### src/rtl/filt_pkg.sv
// filt_pkg: definitions shared by the glitch-filtered single-wire link.
// The transmitter and the receiver-side deglitcher both import it.
//   filt_tx_state_t : transmitter frame states
//   FILT_THRESH     : receiver filter passes a level held for this many enabled cycles
//   FILT_MIN_HOLD   : smallest legal symbol hold, the threshold plus a 2-cycle margin
package filt_pkg;

    typedef enum logic [1:0] {
        IDLE  = 2'd0,
        START = 2'd1,
        DATA  = 2'd2,
        STOP  = 2'd3
    } filt_tx_state_t;

    localparam int FILT_THRESH   = 10;
    localparam int FILT_MIN_HOLD = FILT_THRESH + 2;

endpackage

### src/rtl/filt_hold_cnt.sv
// filt_hold_cnt: enable-gated symbol timer that counts 0..HOLD-1 and wraps.
// Ports:
//   clk, rst_n : clock, asynchronous active-low reset
//   en         : clock enable; the count is frozen while low
//   clear      : forces the count to 0 on the next enabled edge (wins over run)
//   run        : counts on enabled edges while high
//   tc         : terminal count, high while the count equals HOLD-1
module filt_hold_cnt #(
    parameter int HOLD = 16
) (
    input  logic clk,
    input  logic rst_n,
    input  logic en,
    input  logic clear,
    input  logic run,
    output logic tc
);

    localparam int CW = (HOLD > 1) ? $clog2(HOLD) : 1;

    logic [CW-1:0] count_q;
    logic [CW-1:0] count_d;

    assign tc = (count_q == CW'(HOLD - 1));

    // Wrap at HOLD-1 instead of rolling over the full binary range, so a
    // non-power-of-two HOLD still yields exactly HOLD cycles per period.
    always_comb begin
        count_d = count_q;
        if (en) begin
            if (clear) begin
                count_d = '0;
            end else if (run) begin
                count_d = tc ? '0 : count_q + CW'(1);
            end
        end
    end

    always_ff @(posedge clk or negedge rst_n) begin
        if (!rst_n) begin
            count_q <= '0;
        end else begin
            count_q <= count_d;
        end
    end

endmodule

### src/rtl/filt_tx.sv
// filt_tx: level-shaping serial transmitter for the glitch-filtered link.
// Sends start(1), WIDTH data bits LSB first, then stop(0), with every symbol
// held for HOLD enabled cycles, so the downstream filter never rejects one.
// Ports:
//   clk, rst_n : clock, asynchronous active-low reset
//   en         : clock enable shared with the filters; freezes everything
//   in_data    : word to send, captured on accept
//   in_valid   : word available
//   in_ready   : combinational, (state == IDLE) & en
//   y          : registered serial line, idles at 0
//   busy       : registered, high from accept until the end of the stop symbol
//   tx_done    : registered one-cycle pulse on the edge that leaves STOP
module filt_tx
    import filt_pkg::*;
#(
    parameter int WIDTH = 8,
    parameter int HOLD  = 16
) (
    input  logic             clk,
    input  logic             rst_n,
    input  logic             en,
    input  logic [WIDTH-1:0] in_data,
    input  logic             in_valid,
    output logic             in_ready,
    output logic             y,
    output logic             busy,
    output logic             tx_done
);

    localparam int BW = (WIDTH > 1) ? $clog2(WIDTH) : 1;

    // A shorter hold would let the receiver filter eat legitimate symbols.
    if (HOLD < FILT_MIN_HOLD) begin : g_hold_check
        $error("filt_tx: HOLD must be at least FILT_MIN_HOLD");
    end

    filt_tx_state_t   state_q, state_d;
    logic [WIDTH-1:0] sr_q, sr_d;
    logic [BW-1:0]    bit_cnt_q, bit_cnt_d;
    logic             y_q, y_d;
    logic             busy_q, busy_d;
    logic             tx_done_q, tx_done_d;

    logic             accept;
    logic             hold_tc;
    logic [WIDTH-1:0] sr_shift;

    assign in_ready = (state_q == IDLE) & en;
    assign accept   = in_valid & in_ready;
    assign sr_shift = sr_q >> 1;

    assign y       = y_q;
    assign busy    = busy_q;
    assign tx_done = tx_done_q;

    // The symbol timer restarts on accept and otherwise runs through every
    // symbol, wrapping at HOLD-1 so each symbol boundary resets it for free.
    filt_hold_cnt #(
        .HOLD (HOLD)
    ) u_hold_cnt (
        .clk   (clk),
        .rst_n (rst_n),
        .en    (en),
        .clear (accept),
        .run   (state_q != IDLE),
        .tc    (hold_tc)
    );

    // Next-state logic. tx_done defaults to 0 outside the enable so the
    // pulse clears on the following edge even while en is low.
    always_comb begin
        state_d   = state_q;
        sr_d      = sr_q;
        bit_cnt_d = bit_cnt_q;
        y_d       = y_q;
        busy_d    = busy_q;
        tx_done_d = 1'b0;

        if (en) begin
            case (state_q)
                IDLE: begin
                    if (in_valid) begin
                        sr_d      = in_data;
                        y_d       = 1'b1;
                        state_d   = START;
                        bit_cnt_d = '0;
                        busy_d    = 1'b1;
                    end
                end
                START: begin
                    if (hold_tc) begin
                        state_d = DATA;
                        y_d     = sr_q[0];
                    end
                end
                DATA: begin
                    if (hold_tc) begin
                        if (bit_cnt_q == BW'(WIDTH - 1)) begin
                            state_d = STOP;
                            y_d     = 1'b0;
                        end else begin
                            sr_d      = sr_shift;
                            y_d       = sr_shift[0];
                            bit_cnt_d = bit_cnt_q + BW'(1);
                        end
                    end
                end
                STOP: begin
                    if (hold_tc) begin
                        state_d   = IDLE;
                        busy_d    = 1'b0;
                        tx_done_d = 1'b1;
                    end
                end
                default: begin
                    state_d = IDLE;
                    y_d     = 1'b0;
                    busy_d  = 1'b0;
                end
            endcase
        end
    end

    always_ff @(posedge clk or negedge rst_n) begin
        if (!rst_n) begin
            state_q   <= IDLE;
            sr_q      <= '0;
            bit_cnt_q <= '0;
            y_q       <= 1'b0;
            busy_q    <= 1'b0;
            tx_done_q <= 1'b0;
        end else begin
            state_q   <= state_d;
            sr_q      <= sr_d;
            bit_cnt_q <= bit_cnt_d;
            y_q       <= y_d;
            busy_q    <= busy_d;
            tx_done_q <= tx_done_d;
        end
    end

endmodule

### config.mk
export PLATFORM = ihp-sg13g2
export DESIGN_NAME = filt_tx
export DESIGN_NICKNAME = d
export VERILOG_FILES = /design/src/rtl/filt_pkg.sv /design/src/rtl/filt_hold_cnt.sv /design/src/rtl/filt_tx.sv
export SDC_FILE = /design/constraint.sdc
export NUM_CORES = 1
export LEC_CHECK = 0
export ABC_AREA = 1
export BUFFER_PORTS_ARGS = -buffer_cell sg13g2_buf_2
export CAP_MARGIN = 20
export CORE_MARGIN = 18
export CORE_UTILIZATION = 25
export CTS_CLUSTER_DIAMETER = 40
export DETAILED_ROUTE_END_ITERATION = 10
export HOLD_SLACK_MARGIN = 0.15
export PLACE_DENSITY_LB_ADDON = 0.1
export SLEW_MARGIN = 40
export SYNTH_ARGS = -nofsm -noshare
export SYNTH_HDL_FRONTEND = slang
export SYNTH_HIERARCHICAL = 1
export SYNTH_SLANG_ARGS = --single-unit
### constraint.sdc
create_clock -name clk -period 1.3 [get_ports clk]
set_input_delay 0.325 -clock clk [delete_from_list [all_inputs] [get_ports clk]]
set_output_delay 0.325 -clock clk [all_outputs]
set_load 0.02 [all_outputs]
==> flow_metrics.py, run 1 <==
metrics = {
    "status": {
        "status": "completed",
    },
    "power": {
        "pwr_density_cell_nw_per_um2": 996,
        "p_int_mw": 1.59,
        "combPwrFrac_pct": 31.6,
        "clkPwrFrac_pct": 12.2,
        "power_frac_seq_pct": 56.2,
        "ir_worst_vdd_mv": 9.37,
        "power.leakage_nw": 351,
        "switchingPower_uw": 705,
        "swShare_pct": 30.7,
        "finalPower_mw": 2.30,
    },
    "cts": {
        "hold_buffers": 0,
        "cts_setup_buffers": 0,
        "cts-resized-gates": 0,
        "clk_latency_ps": 190,
        "htreeDepth": 2,
        "cts_buffers": 5,
        "clk_pin_slew_ps": 50,
        "clockRootBuffer": "buf_4",
        "clock_sinks": 20,
        "ctsLongestPathBuffers": 2,
        "cts_tree": "built",
    },
    "finish": {
        "drive_gt1_share_pct": 18.2,
        "final_cell_mix": "nand2_1, dfrbpq_1, inv_1, nand3_1, buf_2",
        "antenna_cells": 0,
        "multi_input_area_um2": 911,
        "final_common_cell": "nand2_1",
        "seqCellArea_um2": 980,
        "syn2layout_area_growth_pct": 11.2,
        "nFillCells": 568,
        "nNetsFinal": 195,
        "postLayoutCoreUtil_pct": 29.2,
    },
    "global_routing": {
        "grt_pass1_vias": 1059,
        "grt_max_degree": 9,
        "antenna_found_initial": 0,
        "grt_pass1_wl_um": 5950,
        "grt_usage_pct": 3.40,
        "grt_overflow_total": 0,
    },
    "sta": {
        "setup_viol": 0,
        "fin_skew_ps": 7.33,
        "fin_crit_ps": 1140,
        "drv_fanout": 0,
        "relSlewSlack_pct": 91.8,
        "period_share_pct": 87.6,
        "holdWs_ps": 289,
        "rsz0062_at_grt": "no",
        "max_freq_mhz": 878,
        "fin_tns_setup_ps": 0,
        "hold_viol": 0,
        "worst_pin_slew_ps": 205,
        "drv_slew": 0,
    },
    "route": {
        "drc": 0,
        "vias": 972,
        "metal3_wirelength_um": 1660,
        "via_per_inst": 5.37,
        "wl_per_cell_um": 20.0,
        "wl_metal2_um": 1950,
        "ant_nets": 0,
        "drtIter0Drc": 36,
        "wirelength_um": 3620,
        "drt_pre_antenna_iters": 2,
        "dr_wl_metal4_um": 7,
    },
    "floorplan": {
        "rows": 23,
        "core_um2": 7890,
        "fp.dieH_um": 127,
        "tap_cells": 0,
        "dieArea_um2": 16100,
        "start_util_pct": 26.3,
        "ios": 16,
        "die_x_um": 127,
    },
    "yosys": {
        "yosysWarnings": 4,
        "ys_types": 16,
        "yosysTopAreaCell": "dfrbpq_1",
        "syn_area_per_cell_um2": 13.5,
        "syn_nets": 166,
        "syn_inst": 154,
        "synth_area_um2": 2070,
        "ys_seq_elements": 20,
        "ys_seq_area_share_pct": 47.3,
        "synth.top_cell.area_share_pct": 47.3,
        "synth.area.top_cells": "dfrbpq_1, nand2_1, nand3_1, inv_1, o21ai_1",
    },
    "worst_hold_path": {
        "hold_path_end": "sr_q[0]$_DFFE_PN0P_",
        "hp-start": "sr_q[0]$_DFFE_PN0P_",
        "holdPathStages": 2,
        "hold_path_class": "reg -> reg",
    },
    "setup_path": {
        "cp.arrival_ps": 810,
        "cp-end-kind": "output pin",
        "r2r-end": "u_hold_cnt/count_q[3]$_DFFE_PN0P_",
        "critical_path_class": "reg -> out",
        "cp_max_fo": 6,
        "r2r_cells": 9,
        "crit_path_start_kind": "flip-flop",
        "rr_startpoint": "state_q[1]$_DFFE_PN0P_",
        "regToRegSetupSlack_ps": 160,
        "crit_required_ps": 980,
    },
    "placed_design": {
        "port_buffers": 15,
        "hpwl_um": 2780,
        "gp_congestion": 0.468,
    },
    "job": {
        "max_cap_viol_count": 0,
    },
}
-- flip-flops by register name, summed over array words and instances, names as in the netlist --
register,flops
tx_done,1
sr_q,8
state_q,2
y,1
u_hold_cnt/count_q,4
bit_cnt_q,3
busy,1
-- layer usage --
metal   GRT usage, %  vias to the layer above  share of wire, %
Metal5             0                        -                 0
Metal4             0                        0              0.19
Metal3          5.93                        2                46
Metal2          7.89                      420                54
Metal1             -                      550                 -
-- cells in the mapped netlist --
cell type and instances:
nand2_1 50, dfrbpq_1 20, inv_1 19, nand3_1 17
nor2_1 11, o21ai_1 11, nand2_2 5, nor2b_1 5
a21oi_1 4, buf_4 3, nor2_2 3, nor3_1 2
buf_8 1, inv_4 1, nor2b_2 1, xnor2_1 1
-- cell families (layout without fill, tap and decap cells) --
group / count (synthesis) / count (layout) / synth area share, %
AND/OR/NAND/NOR: 94 / 94 / 36.7
buffers and inverters: 24 / 51 / 8.76
flip-flops: 20 / 20 / 47.3
AO/OA/AOI/OAI: 15 / 15 / 6.57
XOR/XNOR: 1 / 1 / 0.701
-- power groups by stage --
stage                     logic (mW)  registers (mW)  clock network (mW)
final                          0.726            1.29               0.281
after global routing           0.832            1.32               0.319
after CTS                      0.733            1.29               0.296
after detailed placement       0.731            1.30                   0
after global placement         0.729            1.30                   0
after floorplan                0.541            1.29                   0
-- worst max-delay path by stage --
stage                                start                           endpoint  slack (ps)  cells past startpoint
floorplan           state_q[0]$_DFFE_PN0P_  u_hold_cnt/count_q[1]$_DFFE_PN0P_         160                      9
global placement                        en  u_hold_cnt/count_q[3]$_DFFE_PN0P_         160                      9
detailed placement                      en  u_hold_cnt/count_q[3]$_DFFE_PN0P_         140                      9
CTS                 state_q[1]$_DFFE_PN0P_                           in_ready         130                      4
global route        state_q[1]$_DFFE_PN0P_  u_hold_cnt/count_q[3]$_DFFE_PN0P_          20                      9
finish              state_q[1]$_DFFE_PN0P_                           in_ready         160                      4
-- final cells by class --
| type | count | share of cell area [%] |
|---|---|---|
| sequential | 20 | 42.5 |
| clock buffer | 5 | 3.15 |
| timing repair buffer | 26 | 9.84 |
| multi-input combinational | 110 | 39.5 |
| inverter | 20 | 4.96 |
-- metrics by stage --
stage / setup WS [ps] / area (µm²) / instances
2_1_floorplan: 155 / 2070 / 154
3_3_place_gp: 163 / 2230 / 176
3_5_place_dp: 142 / 2230 / 176
4_1_cts: 128 / 2300 / 181
5_1_grt: 18.5 / 2300 / 181
6_report: 161 / 2300 / 181
-- worst max-delay path, stage by stage, from the launching register on --
cell      delay, ps
dfrbpq_1        240
nor2_2          110
inv_1            70
nor2_1           80
buf_2           120
No activity file was read; power rests on OpenSTA's default activity.
==> inputs of run 2 (changes only) <==
--- a/config.mk
+++ b/config.mk
@@ -8,6 +8,8 @@
 export ABC_AREA = 1
 export BUFFER_PORTS_ARGS = -buffer_cell sg13g2_buf_2
 export CAP_MARGIN = 20
+export CELL_PAD_IN_SITES_DETAIL_PLACEMENT = 0
+export CELL_PAD_IN_SITES_GLOBAL_PLACEMENT = 2
 export CORE_MARGIN = 18
 export CORE_UTILIZATION = 25
 export CTS_CLUSTER_DIAMETER = 40
==> flow_metrics.py, run 2 (synthesis gave the netlist of run 1 again) <==
metrics = {
    "finish": {
        "top_regs": "sr_q (8), u_hold_cnt/count_q (4), bit_cnt_q (3)",
        "top_register": "sr_q",
        "antenna_cells": 0,
        "fin_cells": 182,
        "final_common_cell": "nand2_1",
        "nNetsFinal": 196,
        "drive_gt1_share_pct": 17.6,
        "syn2layout_area_growth_pct": 11.7,
        "final_cell_mix": "nand2_1, dfrbpq_1, inv_1, nand3_1, buf_2",
        "largest_reg_flops": 8,
        "postLayoutCoreUtil_pct": 29.4,
        "nFillCells": 553,
    },
    "sta": {
        "fin_crit_ps": 1140,
        "max_freq_mhz": 874,
        "fin_tns_setup_ps": 0,
        "drv_fanout": 0,
        "hold_viol": 0,
        "timing.final.ws_setup_ps": 155,
        "period_share_pct": 88.1,
        "worst_pin_slew_ps": 244,
        "relSlewSlack_pct": 90.3,
        "fin_skew_ps": 5.15,
        "drv_slew": 0,
        "setup_viol": 0,
        "rsz0062_at_grt": "no",
    },
    "cts": {
        "hold_buffers": 0,
        "clk_latency_ps": 190,
        "clock_sinks": 20,
        "clk_pin_slew_ps": 50,
        "cts_tree": "built",
        "ctsLongestPathBuffers": 2,
        "htreeDepth": 2,
        "cts_buffers": 5,
        "clockRootBuffer": "buf_4",
    },
    "setup_path": {
        "crit_start": "state_q[1]$_DFFE_PN0P_",
        "r2r-end": "u_hold_cnt/count_q[3]$_DFFE_PN0P_",
        "rr_startpoint": "state_q[1]$_DFFE_PN0P_",
        "crit_path_start_kind": "flip-flop",
        "cp-end-kind": "flip-flop",
        "cp_slowest_cell": "dfrbpq_1",
        "critical_path_class": "reg -> reg",
        "crit_required_ps": 1360,
        "r2r_cells": 9,
        "cp.arrival_ps": 1210,
        "critical_path.cell_chain": "nor2_2 > inv_1 > nor2_1 > nand2_1 > inv_1 > nor2_2 > nor2b_2 > a21oi_1 > a21oi_1",
        "cp_max_fo": 7,
        "cpPeakStageDelay_ps": 240,
        "regToRegSetupSlack_ps": 160,
    },
    "route": {
        "vias": 981,
        "wirelength_um": 3730,
        "ant_nets": 0,
        "drtIter0Drc": 35,
        "wl_per_cell_um": 20.5,
        "via_per_inst": 5.39,
        "drc": 0,
        "drt_pre_antenna_iters": 3,
    },
    "worst_hold_path": {
        "hold_path_end": "sr_q[3]$_DFFE_PN0P_",
        "hp-start": "sr_q[3]$_DFFE_PN0P_",
        "hold_path_class": "reg -> reg",
        "holdPathStages": 2,
    },
    "placed_design": {
        "hpwl_um": 2840,
        "gp_congestion": 0.468,
        "pre_cts_ws_ps": 119,
        "place_inst": 173,
        "port_buffers": 15,
    },
    "floorplan": {
        "rows": 23,
        "tap_cells": 0,
        "start_util_pct": 26.3,
        "ios": 16,
        "dieArea_um2": 16100,
        "fp.dieH_um": 127,
        "core_um2": 7890,
        "die_x_um": 127,
    },
    "job": {
        "max_cap_viol_count": 0,
    },
    "global_routing": {
        "grt_pass1_wl_um": 6080,
        "antenna_found_initial": 0,
        "grt_usage_pct": 3.55,
        "grt_max_degree": 9,
        "grt_overflow_total": 0,
        "grt_pass1_vias": 1008,
    },
    "power": {
        "ir_worst_vdd_mv": 8.38,
        "pwr_density_cell_nw_per_um2": 994,
        "power.leakage_nw": 354,
    },
    "status": {
        "status": "completed",
    },
}
==> run 2: cell count changes in the layout (fill, tap and decap cells not counted) <==
| cell | previous run | this run |
|---|---|---|
| buf_4 | 6 | 7 |
| buf_1 | 8 | 10 |
| buf_2 | 17 | 15 |
==> run 2: layout make-up <==
cell class                 count  area [µm²]  area share, %
inverter                      20         114           4.94
multi-input combinational    110         911           39.3
sequential                    20         980           42.3
clock buffer                   5        72.6           3.13
timing repair buffer          27         238           10.3
==> run 2: critical path: cells and delay by family (launching register included) <==
kind	cells	cell delay (ps)
buf+inv	2	150
flops	1	240
simple gates	5	450
compound gates	2	170
==> run 2: how the worst max path moves through the flow <==
stage                                        end  slack (ps)  cells after the start
2_1_floorplan  u_hold_cnt/count_q[1]$_DFFE_PN0P_         160                      9
3_3_place_gp                 sr_q[4]$_DFFE_PN0P_         120                     10
3_5_place_dp   u_hold_cnt/count_q[3]$_DFFE_PN0P_         120                      9
4_1_cts                      sr_q[5]$_DFFE_PN0P_         110                     10
5_1_grt        u_hold_cnt/count_q[2]$_DFFE_PN0P_           4                     10
6_report       u_hold_cnt/count_q[3]$_DFFE_PN0P_         160                      9
==> run 2: per-layer routing <==
layer   track usage (%)  part of all wire, %  routed length (µm)  up-vias
Metal1                -                    -                   -      553
Metal2             8.84                   55                2040      424
Metal3             5.72                   45                1660        4
Metal4                0                 0.75                  28        0
Metal5                0                    0                   0        -
==> run 2: per-stage QoR <==
step / cell area [µm²] / hold slack [ps] / total power, mW
6_report: 2320 / 290 / 2.30
2_1_floorplan: 2070 / 261 / 1.84
3_5_place_dp: 2210 / 281 / 2.02
5_1_grt: 2320 / 305 / 2.49
3_3_place_gp: 2210 / 273 / 2.02
4_1_cts: 2280 / 294 / 2.31
==> run 2: timing repair <==
action | CTS | global route
endpoints found under the setup margin | 0 | 3
resized for setup | 0 | 1
setup buffers | 0 | 4
==> run 2: where the power goes <==
group	internal (mW)	switching [mW]	total, mW
registers	1.18	0.112	1.29
clock network	0.142	0.146	0.288
logic	0.279	0.447	0.726
==> inputs of run 3 (changes only) <==
--- a/config.mk
+++ b/config.mk
@@ -5,7 +5,6 @@
 export SDC_FILE = /design/constraint.sdc
 export NUM_CORES = 1
 export LEC_CHECK = 0
-export ABC_AREA = 1
 export BUFFER_PORTS_ARGS = -buffer_cell sg13g2_buf_2
 export CAP_MARGIN = 20
 export CELL_PAD_IN_SITES_DETAIL_PLACEMENT = 0
==> flow_metrics.py, run 3 <==
metrics = {
    "placed_design": {
        "hpwl_um": 2670,
        "place_inst": 130,
        "pre_cts_ws_ps": 140,
        "gp_congestion": 0.459,
        "place_area_um2": 2150,
        "port_buffers": 15,
    },
    "global_routing": {
        "grt_usage_pct": 3.23,
        "antenna_found_initial": 0,
        "grt_pass1_wl_um": 5510,
        "grt_pass1_vias": 943,
        "grt_overflow_total": 0,
        "grt_max_degree": 9,
    },
    "cts": {
        "ctsLongestPathBuffers": 2,
        "clock_sinks": 20,
        "cts_setup_buffers": 0,
        "clockRootBuffer": "buf_4",
        "cts_buffers": 5,
        "clk_pin_slew_ps": 40,
        "hold_buffers": 0,
        "clk_latency_ps": 190,
        "cts-resized-gates": 0,
        "cts_tree": "built",
        "htreeDepth": 2,
    },
    "sta": {
        "hold_viol": 0,
        "timing.final.ws_setup_ps": 137,
        "drv_slew": 0,
        "relSlewSlack_pct": 89.9,
        "fin_crit_ps": 1160,
        "drv_fanout": 0,
        "fin_tns_setup_ps": 0,
        "period_share_pct": 89.5,
        "setup_viol": 0,
        "holdWs_ps": 314,
        "max_freq_mhz": 860,
        "fin_skew_ps": 5.75,
        "worst_pin_slew_ps": 254,
        "rsz0062_at_grt": "no",
    },
    "route": {
        "drt_pre_antenna_iters": 4,
        "vias": 855,
        "wirelength_um": 3460,
        "ant_nets": 0,
        "drtIter0Drc": 39,
        "via_per_inst": 6.33,
        "wl_per_cell_um": 25.6,
        "drc": 0,
    },
    "finish": {
        "seqCellArea_um2": 980,
        "nNetsFinal": 149,
        "antenna_cells": 0,
        "syn2layout_area_growth_pct": 8.21,
        "multi_input_area_um2": 900,
        "fin_cells": 135,
        "final_area_um2": 2220,
        "postLayoutCoreUtil_pct": 28.4,
        "largest_reg_flops": 8,
        "final_cell_mix": "dfrbpq_1, buf_2, mux2_1, o21ai_1, buf_1",
        "top_register": "sr_q",
        "drive_gt1_share_pct": 23.0,
        "nFillCells": 544,
        "final_common_cell": "dfrbpq_1",
        "top_regs": "sr_q (8), u_hold_cnt/count_q (4), bit_cnt_q (3)",
    },
    "power": {
        "combPwrFrac_pct": 27.9,
        "ir_worst_vdd_mv": 11.8,
        "p_int_mw": 1.62,
        "pwr_density_cell_nw_per_um2": 968,
        "clkPwrFrac_pct": 13.0,
        "power_frac_seq_pct": 59.1,
        "finalPower_mw": 2.15,
        "power.leakage_nw": 358,
        "swShare_pct": 24.6,
        "switchingPower_uw": 529,
    },
    "status": {
        "status": "completed",
    },
    "floorplan": {
        "start_util_pct": 26.2,
        "ios": 16,
        "die_x_um": 127,
        "tap_cells": 0,
        "dieArea_um2": 16000,
        "fp.dieH_um": 127,
        "rows": 23,
        "core_um2": 7850,
    },
    "yosys": {
        "synth.top_cell.area_share_pct": 47.7,
        "synth_area_um2": 2060,
        "syn_inst": 108,
        "synthTopCellsByCount": "dfrbpq_1, mux2_1, o21ai_1",
        "post-synth-top-count-cell": "dfrbpq_1",
        "yosysTopAreaCell": "dfrbpq_1",
        "ys_types": 27,
        "syn_nets": 120,
        "syn_area_per_cell_um2": 19.0,
        "yosysWarnings": 4,
        "synth.area.top_cells": "dfrbpq_1, mux2_1, mux2_2, o21ai_1, buf_16",
        "ys_seq_area_share_pct": 47.7,
        "ys_seq_elements": 20,
        "ys.flop_type": "dfrbpq_1",
    },
    "setup_path": {
        "cp.arrival_ps": 840,
        "cp-end-kind": "output pin",
        "crit_path_start_kind": "flip-flop",
        "critical_path_class": "reg -> out",
        "cp_max_fo": 7,
        "crit_required_ps": 980,
    },
    "job": {
        "max_cap_viol_count": 0,
    },
    "worst_hold_path": {
        "hold_path_class": "reg -> reg",
    },
}
[run 3: cell count changes after synthesis, sizes merged, moves of 4 or more]
cell   change
nand2     -48
mux2      +17
nand3     -11
inv       -13
nor2       -9
nor2b      -4
[run 3: worst max-delay path, stage by stage, from the launching register on]
cell and delay [ps]:
dfrbpq_1 240, or2_2 200, nor2_1 90, buf_2 120
[run 3: area by class of cell]
cell class / instances / share of cell area [%]
clock buffers: 5 / 3.26
multi-input cells: 77 / 40.5
inverters: 7 / 1.71
repair buffers: 26 / 10.5
flip-flops and latches: 20 / 44.0
[run 3: final timing paths]
check                                                  startpoint                        to  slack, ps  depth (start not counted)
worst max-delay path                       state_q[1]$_DFFE_PN0P_                  in_ready        140                          3
worst min-delay path                             busy$_DFFE_PN0P_          busy$_DFFE_PN0P_        310                          2
worst max register to register  u_hold_cnt/count_q[2]$_DFFE_PN0P_  bit_cnt_q[1]$_DFFE_PN0P_        180                          6
worst min register to register                   busy$_DFFE_PN0P_          busy$_DFFE_PN0P_        310                          2
max in group asynchronous                                   rst_n    state_q[0]$_DFFE_PN0P_        630                          2
min in group asynchronous                                   rst_n       sr_q[4]$_DFFE_PN0P_        350                          1
[run 3: routing by layer]
| layer | wire length (µm) | vias to the layer above | part of all wire (%) | GRT usage (%) |
|---|---|---|---|---|
| Metal5 | 0 | - | 0 | 0 |
| Metal4 | 20 | 0 | 0.58 | 0 |
| Metal3 | 1590 | 6 | 46 | 5.52 |
| Metal1 | - | 456 | - | - |
| Metal2 | 1850 | 393 | 54 | 7.65 |
[run 3: power by group through the flow]
stage	Clock [mW]	Sequential, mW	Combinational (mW)
floorplan	0	1.27	0.583
global placement	0	1.29	0.615
detailed placement	0	1.28	0.600
CTS	0.289	1.27	0.607
global route	0.318	1.30	0.666
finish	0.279	1.27	0.601
[run 3: cells by family (layout without fill, tap and decap cells)]
| logic type | after synthesis | count (layout) | share of synthesized area, % |
|---|---|---|---|
| AOI/OAI and AO/OA | 19 | 19 | 8.74 |
| xor gates and xnor gates | 1 | 1 | 0.706 |
| buffers and inverters | 11 | 38 | 8.56 |
| DFF | 20 | 20 | 47.7 |
| muxes | 17 | 17 | 15.4 |
| and+or+nand+nor | 40 | 40 | 18.9 |
